**src/rtl/sc_timer_backg_if.sv**
```systemverilog
// sc_timer_backg_if -- timer bus between the background shift controller
// (master: drives clear/upcount) and the timer responder (slave: returns
// the T0 pulse plus the count and level observation outputs).
interface sc_timer_backg_if #(
  parameter int COUNT_WIDTH = 24
);
  logic                   SC_TIMER_BACKG_clear_InLow;
  logic                   SC_TIMER_BACKG_upcount_InLow;
  logic                   SC_TIMER_BACKG_T0_OutLow;
  logic [COUNT_WIDTH-1:0] SC_TIMER_BACKG_count_Out;
  logic [3:0]             SC_TIMER_BACKG_level_Out;

  modport master (
    output SC_TIMER_BACKG_clear_InLow,
    output SC_TIMER_BACKG_upcount_InLow,
    input  SC_TIMER_BACKG_T0_OutLow,
    input  SC_TIMER_BACKG_count_Out,
    input  SC_TIMER_BACKG_level_Out
  );

  modport slave (
    input  SC_TIMER_BACKG_clear_InLow,
    input  SC_TIMER_BACKG_upcount_InLow,
    output SC_TIMER_BACKG_T0_OutLow,
    output SC_TIMER_BACKG_count_Out,
    output SC_TIMER_BACKG_level_Out
  );
endinterface

```
**src/rtl/sc_timer_backg.sv**
```systemverilog
// sc_timer_backg -- timeout responder for the background shift controller.
// Counts enabled cycles (upcount low) up to period-1, then wraps to 0 and
// emits a one-cycle active-low T0 pulse. Clear (active low) restarts it.
// Optional feature macro: SC_TIMER_BACKG_SPEEDUP_EN -- every LEVEL_PULSES-th
// wrap shortens the period by PERIOD_STEP (floored at PERIOD_MIN) and bumps
// the 4-bit speed level. Without the macro the period is fixed at
// PERIOD_INIT and the level output is constant 0.
module sc_timer_backg #(
  parameter int COUNT_WIDTH  = 24,
  parameter int PERIOD_INIT  = 12500000,
  parameter int PERIOD_MIN   = 2500000,
  parameter int PERIOD_STEP  = 1250000,
  parameter int LEVEL_PULSES = 8
) (
  input  logic              SC_TIMER_BACKG_CLOCK_50,
  input  logic              SC_TIMER_BACKG_RESET_InHigh,
  sc_timer_backg_if.slave   tmr_bus
);

  // Reject parameter sets the counter cannot honour.
  if ((PERIOD_INIT < PERIOD_MIN) || (PERIOD_MIN < 2) || (LEVEL_PULSES < 1) ||
      (PERIOD_STEP < 0) || (longint'(PERIOD_INIT) >= (longint'(1) << COUNT_WIDTH))) begin : g_param_check
    $fatal(1, "sc_timer_backg: illegal parameter set");
  end

  localparam logic [COUNT_WIDTH-1:0] P_INIT   = COUNT_WIDTH'(PERIOD_INIT);
  localparam logic [COUNT_WIDTH-1:0] CNT_ZERO = COUNT_WIDTH'(0);
  localparam logic [COUNT_WIDTH-1:0] CNT_ONE  = COUNT_WIDTH'(1);

  typedef enum logic [1:0] {
    ST_IDLE = 2'd0,
    ST_RUN  = 2'd1,
    ST_FIRE = 2'd2
  } state_t;

  state_t                 state_r;
  state_t                 state_next_s;
  logic [COUNT_WIDTH-1:0] count_r;
  logic [COUNT_WIDTH-1:0] count_next_s;
  logic                   t0_r;
  logic                   t0_next_s;
  logic                   wrap_s;
  logic [COUNT_WIDTH-1:0] period_s;

  logic clear_s;
  logic enable_s;
  assign clear_s  = ~tmr_bus.SC_TIMER_BACKG_clear_InLow;
  assign enable_s = ~tmr_bus.SC_TIMER_BACKG_upcount_InLow;

  // Next-state, next-count and next-T0 decode; clear overrides any wrap.
  always_comb begin
    state_next_s = state_r;
    count_next_s = count_r;
    t0_next_s    = 1'b1;
    wrap_s       = 1'b0;
    if (clear_s) begin
      state_next_s = ST_IDLE;
      count_next_s = CNT_ZERO;
    end else begin
      case (state_r)
        ST_IDLE: begin
          // Leaving IDLE takes one edge; counting starts in RUN.
          state_next_s = ST_RUN;
          count_next_s = CNT_ZERO;
        end
        ST_RUN: begin
          if (enable_s) begin
            if (count_r == (period_s - CNT_ONE)) begin
              count_next_s = CNT_ZERO;
              wrap_s       = 1'b1;
              state_next_s = ST_FIRE;
              t0_next_s    = 1'b0;
            end else begin
              count_next_s = count_r + CNT_ONE;
            end
          end else begin
            // Held at period-1 the wrap stays pending until re-enabled.
            count_next_s = count_r;
          end
        end
        ST_FIRE: begin
          // Keep counting through the pulse cycle so no cycle is lost.
          state_next_s = ST_RUN;
          if (enable_s) begin
            count_next_s = count_r + CNT_ONE;
          end else begin
            count_next_s = count_r;
          end
        end
        default: begin
          state_next_s = ST_IDLE;
          count_next_s = CNT_ZERO;
        end
      endcase
    end
  end

  // State, count and registered T0 pulse; reset aborts any pending pulse.
  always_ff @(posedge SC_TIMER_BACKG_CLOCK_50) begin
    if (SC_TIMER_BACKG_RESET_InHigh) begin
      state_r <= ST_IDLE;
      count_r <= CNT_ZERO;
      t0_r    <= 1'b1;
    end else begin
      state_r <= state_next_s;
      count_r <= count_next_s;
      t0_r    <= t0_next_s;
    end
  end

`ifdef SC_TIMER_BACKG_SPEEDUP_EN
  localparam int                     PCW    = (LEVEL_PULSES > 1) ? $clog2(LEVEL_PULSES) : 1;
  localparam logic [PCW-1:0]         P_LAST = PCW'(LEVEL_PULSES - 1);
  localparam logic [PCW-1:0]         P_ZERO = PCW'(0);
  localparam logic [PCW-1:0]         P_ONE  = PCW'(1);
  localparam logic [COUNT_WIDTH-1:0] P_MIN  = COUNT_WIDTH'(PERIOD_MIN);
  localparam logic [COUNT_WIDTH-1:0] P_STEP = COUNT_WIDTH'(PERIOD_STEP);

  logic [COUNT_WIDTH-1:0] period_r;
  logic [COUNT_WIDTH-1:0] period_next_s;
  logic [3:0]             level_r;
  logic [3:0]             level_next_s;
  logic [PCW-1:0]         pulse_r;
  logic [PCW-1:0]         pulse_next_s;

  // Speed-step decode: count wraps, step the period on every LEVEL_PULSES-th.
  always_comb begin
    period_next_s = period_r;
    level_next_s  = level_r;
    pulse_next_s  = pulse_r;
    if (clear_s) begin
      period_next_s = P_INIT;
      level_next_s  = 4'd0;
      pulse_next_s  = P_ZERO;
    end else if (wrap_s) begin
      if (pulse_r == P_LAST) begin
        pulse_next_s = P_ZERO;
        if (period_r != P_MIN) begin
          // Compare the headroom first so the subtraction never underflows.
          if ((period_r - P_MIN) > P_STEP) begin
            period_next_s = period_r - P_STEP;
          end else begin
            period_next_s = P_MIN;
          end
          if (level_r != 4'd15) begin
            level_next_s = level_r + 4'd1;
          end else begin
            level_next_s = level_r;
          end
        end else begin
          period_next_s = period_r;
        end
      end else begin
        pulse_next_s = pulse_r + P_ONE;
      end
    end else begin
      pulse_next_s = pulse_r;
    end
  end

  // Period, level and wrap-counter registers.
  always_ff @(posedge SC_TIMER_BACKG_CLOCK_50) begin
    if (SC_TIMER_BACKG_RESET_InHigh) begin
      period_r <= P_INIT;
      level_r  <= 4'd0;
      pulse_r  <= P_ZERO;
    end else begin
      period_r <= period_next_s;
      level_r  <= level_next_s;
      pulse_r  <= pulse_next_s;
    end
  end

  assign period_s                         = period_r;
  assign tmr_bus.SC_TIMER_BACKG_level_Out = level_r;
`else
  assign period_s                         = P_INIT;
  assign tmr_bus.SC_TIMER_BACKG_level_Out = 4'd0;
`endif

  assign tmr_bus.SC_TIMER_BACKG_T0_OutLow = t0_r;
  assign tmr_bus.SC_TIMER_BACKG_count_Out = count_r;

endmodule

```
**src/flat_wrapper.sv**
```systemverilog
// flat-port wrapper written by rule: the top's interface ports become plain ports
module sc_timer_backg_flat 
#(
  parameter int COUNT_WIDTH  = 24,
  parameter int PERIOD_INIT  = 12500000,
  parameter int PERIOD_MIN   = 2500000,
  parameter int PERIOD_STEP  = 1250000,
  parameter int LEVEL_PULSES = 8
)
  (SC_TIMER_BACKG_CLOCK_50, SC_TIMER_BACKG_RESET_InHigh, tmr_bus_SC_TIMER_BACKG_clear_InLow, tmr_bus_SC_TIMER_BACKG_upcount_InLow, tmr_bus_SC_TIMER_BACKG_T0_OutLow, tmr_bus_SC_TIMER_BACKG_count_Out, tmr_bus_SC_TIMER_BACKG_level_Out);
  sc_timer_backg_if #(.COUNT_WIDTH(COUNT_WIDTH)) tmr_bus_i ();
  input  logic SC_TIMER_BACKG_CLOCK_50;
  input  logic SC_TIMER_BACKG_RESET_InHigh;
  input wire logic [$bits(tmr_bus_i.SC_TIMER_BACKG_clear_InLow)-1:0] tmr_bus_SC_TIMER_BACKG_clear_InLow;
  input wire logic [$bits(tmr_bus_i.SC_TIMER_BACKG_upcount_InLow)-1:0] tmr_bus_SC_TIMER_BACKG_upcount_InLow;
  output wire logic [$bits(tmr_bus_i.SC_TIMER_BACKG_T0_OutLow)-1:0] tmr_bus_SC_TIMER_BACKG_T0_OutLow;
  output wire logic [$bits(tmr_bus_i.SC_TIMER_BACKG_count_Out)-1:0] tmr_bus_SC_TIMER_BACKG_count_Out;
  output wire logic [$bits(tmr_bus_i.SC_TIMER_BACKG_level_Out)-1:0] tmr_bus_SC_TIMER_BACKG_level_Out;
  assign tmr_bus_i.SC_TIMER_BACKG_clear_InLow = tmr_bus_SC_TIMER_BACKG_clear_InLow;
  assign tmr_bus_i.SC_TIMER_BACKG_upcount_InLow = tmr_bus_SC_TIMER_BACKG_upcount_InLow;
  assign tmr_bus_SC_TIMER_BACKG_T0_OutLow = tmr_bus_i.SC_TIMER_BACKG_T0_OutLow;
  assign tmr_bus_SC_TIMER_BACKG_count_Out = tmr_bus_i.SC_TIMER_BACKG_count_Out;
  assign tmr_bus_SC_TIMER_BACKG_level_Out = tmr_bus_i.SC_TIMER_BACKG_level_Out;
  sc_timer_backg #(.COUNT_WIDTH(COUNT_WIDTH), .PERIOD_INIT(PERIOD_INIT), .PERIOD_MIN(PERIOD_MIN), .PERIOD_STEP(PERIOD_STEP), .LEVEL_PULSES(LEVEL_PULSES)) u_core (.SC_TIMER_BACKG_CLOCK_50(SC_TIMER_BACKG_CLOCK_50), .SC_TIMER_BACKG_RESET_InHigh(SC_TIMER_BACKG_RESET_InHigh), .tmr_bus(tmr_bus_i));
endmodule
```
**config.mk**
```make
export PLATFORM = asap7
export DESIGN_NAME = sc_timer_backg_flat
export DESIGN_NICKNAME = d
export VERILOG_FILES = /design/src/rtl/sc_timer_backg_if.sv /design/src/rtl/sc_timer_backg.sv /design/src/flat_wrapper.sv
export SDC_FILE = /design/constraint.sdc
export NUM_CORES = 1
export LEC_CHECK = 0
export ABC_AREA = 1
export BUFFER_PORTS_ARGS = -buffer_cell BUFx2_ASAP7_75t_R
export CORE_UTILIZATION = 58
export CORNER = WC
export CTS_CLUSTER_SIZE = 25
export DETAILED_ROUTE_END_ITERATION = 8
export PLACE_DENSITY = 0.94
export SYNTH_ARGS = -nofsm -noshare
export SYNTH_HDL_FRONTEND = slang
export SYNTH_SLANG_ARGS = --single-unit
```
**constraint.sdc**
```tcl
# times in ps, capacitances in fF
create_clock -name SC_TIMER_BACKG_CLOCK_50 -period 735 [get_ports SC_TIMER_BACKG_CLOCK_50]
set_input_delay 220.5 -clock SC_TIMER_BACKG_CLOCK_50 [delete_from_list [all_inputs] [get_ports SC_TIMER_BACKG_CLOCK_50]]
set_output_delay 220.5 -clock SC_TIMER_BACKG_CLOCK_50 [all_outputs]
set_load 5 [all_outputs]
```
==> reports/results.tsv, run 1 <==
metric	value	unit
run status	complete, no violations	
root buffer selected by CTS	BUFx2	
worst min path class	reg -> reg	
vias per inst	5.42	
DIE AREA	75.5	um^2
core area	43.0	um^2
register area share after synthesis	0.303	
Tcrit/Tclk final	0.735	
Netlist cell types	25	
DR WL/cell	1.31	um
synthesis-to-layout area growth	12.8	%
share of power burned in registers	0.614	
FF-to-FF path depth	9	
startpoint types	flip-flop	
Die Ht	8.69	um
Min-Delay Path Depth	1	
Num CTS Buffers	3	
Max Freq	1850	MHz
NetSw	0.0000129	W
CTS resizes	0	
Max Fanout on Critical Path	9	
worst path arrival time	619	ps
Clk pin slew, worst setup/hold paths	70	ps
post-synthesis instance total	211	
CTS tree	built	
Post-CTS Setup Inserts	0	
Hold Crit Start	u_core.tmr_bus.SC_TIMER_BACKG_count_Out[0]$_SDFFE_PP0P_	
RSZ-0062 raised after global routing	false	
worst hold margin	93.1	ps
Crit path required time	814	ps
# diodes	0	
vias post-DR	1573	
vias in the first global route	1557	
layout cell share with drive strength beyond 1	0.364	
RR Startpoint	u_core.tmr_bus.SC_TIMER_BACKG_count_Out[4]$_SDFFE_PP0P_	
minimum clock period	540	ps
Synth Flop Type	DFFHQNx1	
RePlAce Congestion	0.491	
global-route total usage across every layer	0.0640	
FF-to-FF End	u_core.tmr_bus.SC_TIMER_BACKG_count_Out[1]$_SDFFE_PP0P_	
Synth area leader	DFFHQNx1	
asr flop ratio synth	0	
I/O pin count	33	
Post-DRT Antenna Nets	0	
Synthesis Warnings	1	
leakage	373	nW
grt total ovfl	0	
Pint	0.0000426	W
hold path endpoint	u_core.tmr_bus.SC_TIMER_BACKG_count_Out[0]$_SDFFE_PP0P_	
setup TNS	0	ps
flop-to-flop setup slack	195	ps
final net count	247	
Synth area leaders	DFFHQNx1, NOR2x2, NOR2x1	
WL final	379	um
FP Rows	24	
P per Cell Area	1910	nW/um^2
Slew @ Worst Pin	215	ps
combinational share of power	0.062	
relative slew slack	0.328	
Detailed Routing Iterations Pass 1	2	
final setup violation count	0	
synthesized area	26.0	um^2
Layout Skew	9.17	ps
Initial Util	0.603	
Synth top area share	0.303	
Fin. Hold Viols	0	
pin count of the biggest net entering global routing	16	
clock buffer depth	2	
H-tree depth	1	
first-pass GRT wire length	639	um
#FFs+latches synth	27	
Max VDD drop	0.000625	V
Skew-Pair Late Insertion Delay	78	ps
DRC viols	0	
dpl hpwl	324	um
clock network fraction of design power	0.325	
crit path capture type	flip-flop	
Avg Synthesized Cell Area	0.123	um^2
Port Buffer Count	28	
Die X	8.69	um
critical path type	reg -> reg	
First DRT Iteration DRCs	25	
CTS Hold Bufs	0	
count leader, synth	INVx1	
Slew Viols, Final	0	
sw frac	0.231	
CTS Sinks	27	
max_cap viols	0	
Synth top cells by count	INVx1, NOR2x1, DFFHQNx1, NAND2x1, NOR2x2	
[state kept, by name, summed over array words and instances, names as in the netlist]
name                                     flops
u_core.tmr_bus.SC_TIMER_BACKG_count_Out     24
u_core.state_r                               2
u_core.tmr_bus.SC_TIMER_BACKG_T0_OutLow      1
[worst max-delay path by stage]
stage          depth (start not counted)  slack [ps]                                                       end                                                     from
6_report                               9         195   u_core.tmr_bus.SC_TIMER_BACKG_count_Out[1]$_SDFFE_PP0P_  u_core.tmr_bus.SC_TIMER_BACKG_count_Out[4]$_SDFFE_PP0P_
5_1_grt                                9         181   u_core.tmr_bus.SC_TIMER_BACKG_count_Out[1]$_SDFFE_PP0P_  u_core.tmr_bus.SC_TIMER_BACKG_count_Out[4]$_SDFFE_PP0P_
4_1_cts                                9         196   u_core.tmr_bus.SC_TIMER_BACKG_count_Out[1]$_SDFFE_PP0P_  u_core.tmr_bus.SC_TIMER_BACKG_count_Out[4]$_SDFFE_PP0P_
3_5_place_dp                           5         180   u_core.tmr_bus.SC_TIMER_BACKG_count_Out[1]$_SDFFE_PP0P_                     tmr_bus_SC_TIMER_BACKG_upcount_InLow
3_3_place_gp                           5         186   u_core.tmr_bus.SC_TIMER_BACKG_count_Out[1]$_SDFFE_PP0P_                     tmr_bus_SC_TIMER_BACKG_upcount_InLow
2_1_floorplan                          5         282  u_core.tmr_bus.SC_TIMER_BACKG_count_Out[23]$_SDFFE_PP0P_                     tmr_bus_SC_TIMER_BACKG_upcount_InLow
[cell type report]
| cell class | instances | area [um^2] |
|---|---|---|
| flip-flops and latches | 27 | 7.87 |
| repair buffers | 30 | 2.19 |
| fillers | 232 | 13.8 |
| clock buffers | 4 | 0.423 |
| multi-input cells | 139 | 15.4 |
| inverters | 38 | 1.82 |
| well taps | 48 | 1.40 |
| tie cells | 4 | 0.175 |
[metrics by stage]
step | instances | utilization | power (W) | instance area, um^2 | worst slack (ps)
finish | 290 | 0.680 | 0.0000559 | 29.3 | 195
global route | 290 | 0.680 | 0.0000571 | 29.3 | 181
CTS | 290 | 0.680 | 0.0000561 | 29.3 | 196
detailed placement | 286 | 0.670 | 0.0000392 | 28.9 | 180
global placement | 286 | 0.670 | 0.0000391 | 28.9 | 186
floorplan | 214 | - | 0.0000393 | 26.1 | 282
[worst max-delay path, cell delays in order (launching register included)]
cell	delay (ps)
DFFHQNx1	134
INVx5	23
NAND2x2	15
NOR2x1	22
NAND2x1	19
NOR3x1	35
OAI21x1	27
OAI21x1	104
BUFx2	122
NOR2x2	32
[cell usage in the layout (no fill, tap or decap)]
cell	synthesis	routed
INVx1	33	33
BUFx2	4	33
NOR2x1	32	32
NAND2x1	27	27
DFFHQNx1	27	27
NOR2x2	21	21
OAI21x1	13	13
XOR2x2	11	11
AND2x2	8	8
AO21x1	6	6
AND3x1	5	5
NAND2x2	5	5
NAND3x1	4	4
TIELOx1	1	4
INVx2	2	2
AOI21x1	2	2
INVx3	1	1
INVx5	1	1
INVx4	1	1
NOR3x1	1	1
AND2x4	1	1
OR2x2	1	1
AND4x2	1	1
OR2x4	1	1
BUFx10	0	1
[power by group through the flow]
stage	clock, W	sequential [W]	combinational [W]
after CTS	0.0000183	0.0000343	0.00000344
after detailed placement	0	0.0000357	0.00000344
after global routing	0.0000192	0.0000344	0.00000357
after global placement	0	0.0000357	0.00000337
after floorplan	0	0.0000357	0.00000355
final	0.0000182	0.0000343	0.00000344
[per-layer routing]
metal	up-vias	global-route usage	routed length [um]
M1	678	-	-
M4	22	0.0200	25
M7	-	0	0
M6	0	0	0
M5	0	0.0204	14
M2	807	0.129	143
M3	66	0.140	195
[cell families (layout without fill, tap and decap cells)]
group,count (synthesis),after routing,share of synthesized area
simple gates,107,107,0.438
buf+inv,44,72,0.102
flops,27,27,0.303
compound gates,21,21,0.0876
xor+xnor,11,11,0.0680
other cells,1,4,0.00169
Power figures use the tool's default switching activity.
==> run 2: changes to the inputs <==
--- a/config.mk
+++ b/config.mk
@@ -7,11 +7,11 @@
 export LEC_CHECK = 0
 export ABC_AREA = 1
 export BUFFER_PORTS_ARGS = -buffer_cell BUFx2_ASAP7_75t_R
-export CORE_UTILIZATION = 58
+export CORE_UTILIZATION = 51
 export CORNER = WC
 export CTS_CLUSTER_SIZE = 25
 export DETAILED_ROUTE_END_ITERATION = 8
-export PLACE_DENSITY = 0.94
+export PLACE_DENSITY = 0.88
 export SYNTH_ARGS = -nofsm -noshare
 export SYNTH_HDL_FRONTEND = slang
 export SYNTH_SLANG_ARGS = --single-unit
==> constraint.sdc (replaced) <==
# times in ps, capacitances in fF
create_clock -name SC_TIMER_BACKG_CLOCK_50 -period 480 [get_ports SC_TIMER_BACKG_CLOCK_50]
set_input_delay 144 -clock SC_TIMER_BACKG_CLOCK_50 [delete_from_list [all_inputs] [get_ports SC_TIMER_BACKG_CLOCK_50]]
set_output_delay 144 -clock SC_TIMER_BACKG_CLOCK_50 [all_outputs]
set_load 5 [all_outputs]
==> reports/results.tsv, run 2 (same netlist as run 1, synthesis figures left out) <==
metric	value	unit
FF-to-FF End	u_core.tmr_bus.SC_TIMER_BACKG_count_Out[16]$_SDFFE_PP0P_	
DRC viols	0	
max_cap viols	0	
P per Cell Area	2710	nW/um^2
Min-Delay Path Depth	1	
WL final	370	um
Clk pin slew, worst setup/hold paths	70	ps
Post-DRT Antenna Nets	0	
Num CTS Buffers	3	
Placed Instances	290	
CTS resizes	0	
hold path endpoint	u_core.tmr_bus.SC_TIMER_BACKG_count_Out[0]$_SDFFE_PP0P_	
run status	complete, no violations	
Max VDD drop	0.000772	V
global-route total usage across every layer	0.0565	
critical path type	reg -> reg	
RSZ-0062 raised after global routing	false	
CTS Sinks	27	
CTS Hold Bufs	0	
First DRT Iteration DRCs	22	
clock buffer depth	2	
filler instances	275	
core area	49.7	um^2
vias in the first global route	1574	
H-tree depth	1	
vias per inst	5.31	
layout cell share with drive strength beyond 1	0.364	
startpoint types	flip-flop	
Post-CTS Setup Inserts	0	
Skew-Pair Late Insertion Delay	76	ps
Hold Crit Start	u_core.tmr_bus.SC_TIMER_BACKG_count_Out[0]$_SDFFE_PP0P_	
# diodes	0	
worst path arrival time	485	ps
RR Startpoint	u_core.tmr_bus.SC_TIMER_BACKG_count_Out[4]$_SDFFE_PP0P_	
Tcrit/Tclk final	0.900	
fin cells	294	
most common cell after layout, fill and taps aside	INVx1	
FF/Latch Area	7.87	um^2
leakage	372	nW
Largest register FFs	24	
commonest cells after routing, fill and taps aside	INVx1, NOR2x1, BUFx2, NAND2x1, DFFHQNx1	
relative slew slack	0.579	
worst min path class	reg -> reg	
pin count of the biggest net entering global routing	15	
Fin. Hold Viols	0	
final setup violation count	0	
grt total ovfl	0	
vias post-DR	1562	
final net count	247	
I/O pin count	33	
DR WL/cell	1.26	um
root buffer selected by CTS	BUFx2	
Layout Skew	8.40	ps
Crit path required time	533	ps
Initial Util	0.523	
CTS tree	built	
Slew @ Worst Pin	135	ps
FP Rows	26	
dpl hpwl	315	um
synthesis-to-layout area growth	12.9	%
Slew Viols, Final	0	
DIE AREA	83.4	um^2
setup TNS	0	ps
FF-to-FF path depth	9	
first-pass GRT wire length	629	um
minimum clock period	432	ps
Max Fanout on Critical Path	13	
Multi-input gate area	15.4	um^2
RePlAce Congestion	0.490	
Die Ht	9.13	um
Port Buffer Count	28	
flop-to-flop setup slack	48	ps
Die X	9.13	um
crit path capture type	flip-flop	
Detailed Routing Iterations Pass 1	2	
Max Freq	2320	MHz
## run 2: changes by cell type in the layout (fill, tap and decap cells not counted)
| cell | previous run | this run |
|---|---|---|
| BUFx10 | 1 | 0 |
| BUFx2 | 33 | 32 |
| BUFx3 | 0 | 2 |
## run 2: worst max-delay path by stage
| stage | slack, ps | end | cells after the start | start |
|---|---|---|---|---|
| finish | 48 | u_core.tmr_bus.SC_TIMER_BACKG_count_Out[16]$_SDFFE_PP0P_ | 9 | u_core.tmr_bus.SC_TIMER_BACKG_count_Out[4]$_SDFFE_PP0P_ |
| global route | 29 | u_core.tmr_bus.SC_TIMER_BACKG_count_Out[17]$_SDFFE_PP0P_ | 9 | u_core.tmr_bus.SC_TIMER_BACKG_count_Out[4]$_SDFFE_PP0P_ |
| CTS | 48 | u_core.tmr_bus.SC_TIMER_BACKG_count_Out[17]$_SDFFE_PP0P_ | 9 | u_core.tmr_bus.SC_TIMER_BACKG_count_Out[4]$_SDFFE_PP0P_ |
| detailed placement | 48 | u_core.tmr_bus.SC_TIMER_BACKG_count_Out[23]$_SDFFE_PP0P_ | 6 | tmr_bus_SC_TIMER_BACKG_upcount_InLow |
| global placement | 54 | u_core.tmr_bus.SC_TIMER_BACKG_count_Out[23]$_SDFFE_PP0P_ | 6 | tmr_bus_SC_TIMER_BACKG_upcount_InLow |
| floorplan | 70 | u_core.tmr_bus.SC_TIMER_BACKG_count_Out[10]$_SDFFE_PP0P_ | 9 | u_core.tmr_bus.SC_TIMER_BACKG_count_Out[4]$_SDFFE_PP0P_ |
## run 2: final cells by class
cell class / instances / area share
Multi-Input combinational cell: 139 / 0.526
Clock buffer: 4 / 0.00996
Tie cell: 4 / 0.00597
Timing Repair Buffer: 30 / 0.0757
Tap cell: 52 / 0.0518
Sequential cell: 27 / 0.269
Inverter: 38 / 0.0622
## run 2: worst max-delay path, stage by stage (launching register included)
cell	delay, ps
DFFHQNx1	134
INVx5	23
NAND2x2	18
NOR2x1	22
NAND2x1	23
NOR3x1	35
OAI21x1	32
OAI21x1	22
BUFx3	70
NOR2x1	25
## run 2: stage by stage
step	utilization	hold WS, ps	power, W	worst slack (ps)	cell area [um^2]
6_report	0.590	93.3	0.0000793	48.2	29.3
5_1_grt	0.590	97.9	0.0000815	28.5	29.3
4_1_cts	0.590	93.2	0.0000797	48.1	29.3
3_5_place_dp	0.584	94.4	0.0000598	47.5	29.0
3_3_place_gp	0.584	93.0	0.0000598	53.8	29.0
2_1_floorplan	-	90.2	0.0000600	70.1	26.1
## run 2: where the power goes
part	switching (W)	internal, W
sequential	0.000000176	0.0000522
combinational	0.00000373	0.00000107
clock	0.0000151	0.00000665
total	0.0000190	0.0000600
## run 2: layer usage
| metal | wire length (um) | track usage |
|---|---|---|
| M7 | 0 | 0 |
| M6 | 0 | 0 |
| M5 | 13 | 0.0180 |
| M4 | 27 | 0.0163 |
| M3 | 187 | 0.121 |
| M2 | 141 | 0.116 |
==> run 3: changes to the inputs <==
--- a/config.mk
+++ b/config.mk
@@ -7,6 +7,7 @@
 export LEC_CHECK = 0
 export ABC_AREA = 1
 export BUFFER_PORTS_ARGS = -buffer_cell BUFx2_ASAP7_75t_R
+export CORE_ASPECT_RATIO = 0.8
 export CORE_UTILIZATION = 51
 export CORNER = WC
 export CTS_CLUSTER_SIZE = 25
==> reports/results.tsv, run 3 (same netlist as run 1, synthesis figures left out) <==
metric	value	unit
Largest register FFs	24	
H-tree depth	1	
Hold Crit Start	u_core.tmr_bus.SC_TIMER_BACKG_count_Out[0]$_SDFFE_PP0P_	
worst path arrival time	493	ps
grt total ovfl	0	
leakage	371	nW
Fin. Hold Viols	0	
Die Ht	8.38	um
setup TNS	0	ps
WL final	375	um
first-pass GRT wire length	653	um
First DRT Iteration DRCs	12	
filler instances	305	
CTS tree	built	
Final Cell Area	29.1	um^2
relative slew slack	0.517	
Crit path required time	535	ps
Port Buffer Count	28	
Initial Util	0.526	
Slew Viols, Final	0	
vias per inst	5.47	
startpoint types	flip-flop	
DR WL M4	33	um
root buffer selected by CTS	BUFx2	
routed wl M3	166	um
worst min path class	reg -> reg	
Placed Area	28.8	um^2
run status	complete, no violations	
Detailed Routing Iterations Pass 1	3	
DR WL/cell	1.30	um
RR Startpoint	u_core.tmr_bus.SC_TIMER_BACKG_count_Out[4]$_SDFFE_PP0P_	
Routed M2 length	162	um
worst setup path startpoint	u_core.tmr_bus.SC_TIMER_BACKG_count_Out[4]$_SDFFE_PP0P_	
Max Freq	2290	MHz
P per Cell Area	2730	nW/um^2
Tcrit/Tclk final	0.912	
Post-CTS Setup Inserts	0	
Multi-input gate area	15.4	um^2
Post-DRT Antenna Nets	0	
FF-to-FF path depth	9	
clock buffer depth	2	
Slew @ Worst Pin	155	ps
FF/Latch Area	7.87	um^2
RePlAce Congestion	0.522	
FP Rows	23	
Layout Skew	7.30	ps
DIE AREA	83.6	um^2
commonest cells after routing, fill and taps aside	INVx1, BUFx2, NOR2x1, NAND2x1, DFFHQNx1	
global-route total usage across every layer	0.0610	
# diodes	0	
CTS Hold Bufs	0	
Max Fanout on Critical Path	11	
pin count of the biggest net entering global routing	15	
Die X	9.98	um
final net count	247	
Num CTS Buffers	3	
final setup violation count	0	
core area	49.3	um^2
dpl hpwl	314	um
CTS resizes	0	
Min-Delay Path Depth	1	
vias post-DR	1575	
CTS Sinks	27	
crit path capture type	flip-flop	
RSZ-0062 raised after global routing	false	
Skew-Pair Late Insertion Delay	76	ps
vias in the first global route	1599	
I/O pin count	33	
DRC viols	0	
max_cap viols	0	
Max VDD drop	0.00110	V
minimum clock period	438	ps
synthesis-to-layout area growth	12.1	%
critical path type	reg -> reg	
Clk pin slew, worst setup/hold paths	69	ps
layout cell share with drive strength beyond 1	0.364	
[run 3: cell count changes in the layout (fill, tap and decap cells not counted)]
cell	previous run	this run
BUFx2	32	33
BUFx3	2	1
[run 3: cell type report]
cell class              count  area share
well taps                  46      0.0461
clock buffers               4      0.0100
inverters                  38      0.0626
tie cells                   4     0.00601
repair buffers             30      0.0757
multi-input cells         139       0.529
flip-flops and latches     27       0.271
[run 3: metal layers]
| layer | GRT usage | share of wire | vias to the layer above |
|---|---|---|---|
| M3 | 0.119 | 0.44 | 62 |
| M5 | 0.0179 | 0.035 | 0 |
| M6 | 0 | 0 | 0 |
| M2 | 0.133 | 0.43 | 817 |
| M7 | 0 | 0 | - |
| M1 | - | - | 678 |
| M4 | 0.0277 | 0.088 | 18 |
[run 3: worst paths after layout]
path                                                                                  to  slack, ps
worst min-delay path             u_core.tmr_bus.SC_TIMER_BACKG_count_Out[0]$_SDFFE_PP0P_         93
worst max register to register  u_core.tmr_bus.SC_TIMER_BACKG_count_Out[18]$_SDFFE_PP0P_         42
worst max-delay path            u_core.tmr_bus.SC_TIMER_BACKG_count_Out[18]$_SDFFE_PP0P_         42
worst min register to register   u_core.tmr_bus.SC_TIMER_BACKG_count_Out[0]$_SDFFE_PP0P_         93
[run 3: power breakdown]
part	leakage, nW	internal [W]	switching (W)
clock network	3.77	0.00000665	0.0000153
logic	298	0.00000104	0.00000373
registers	68.7	0.0000522	0.000000174
[run 3: worst max-delay path: stages, from the launching register on]
cell and delay, ps:
DFFHQNx1 135, INVx5 23, NAND2x2 18, NOR2x1 22
NAND2x1 21, NOR3x1 32, OAI21x1 31, OAI21x1 22
BUFx2 81, NOR2x1 26
[run 3: stage by stage]
| stage | setup slack, ps | total power [W] | std cells | hold WS, ps | utilization |
|---|---|---|---|---|---|
| global route | 24.5 | 0.0000825 | 288 | 96.4 | 0.590 |
| detailed placement | 52.4 | 0.0000598 | 284 | 95.2 | 0.584 |
| floorplan | 70.1 | 0.0000600 | 214 | 90.2 | - |
| global placement | 55.0 | 0.0000597 | 284 | 92.8 | 0.584 |
| CTS | 39.0 | 0.0000802 | 288 | 93.8 | 0.590 |
| finish | 42.4 | 0.0000795 | 288 | 92.6 | 0.590 |
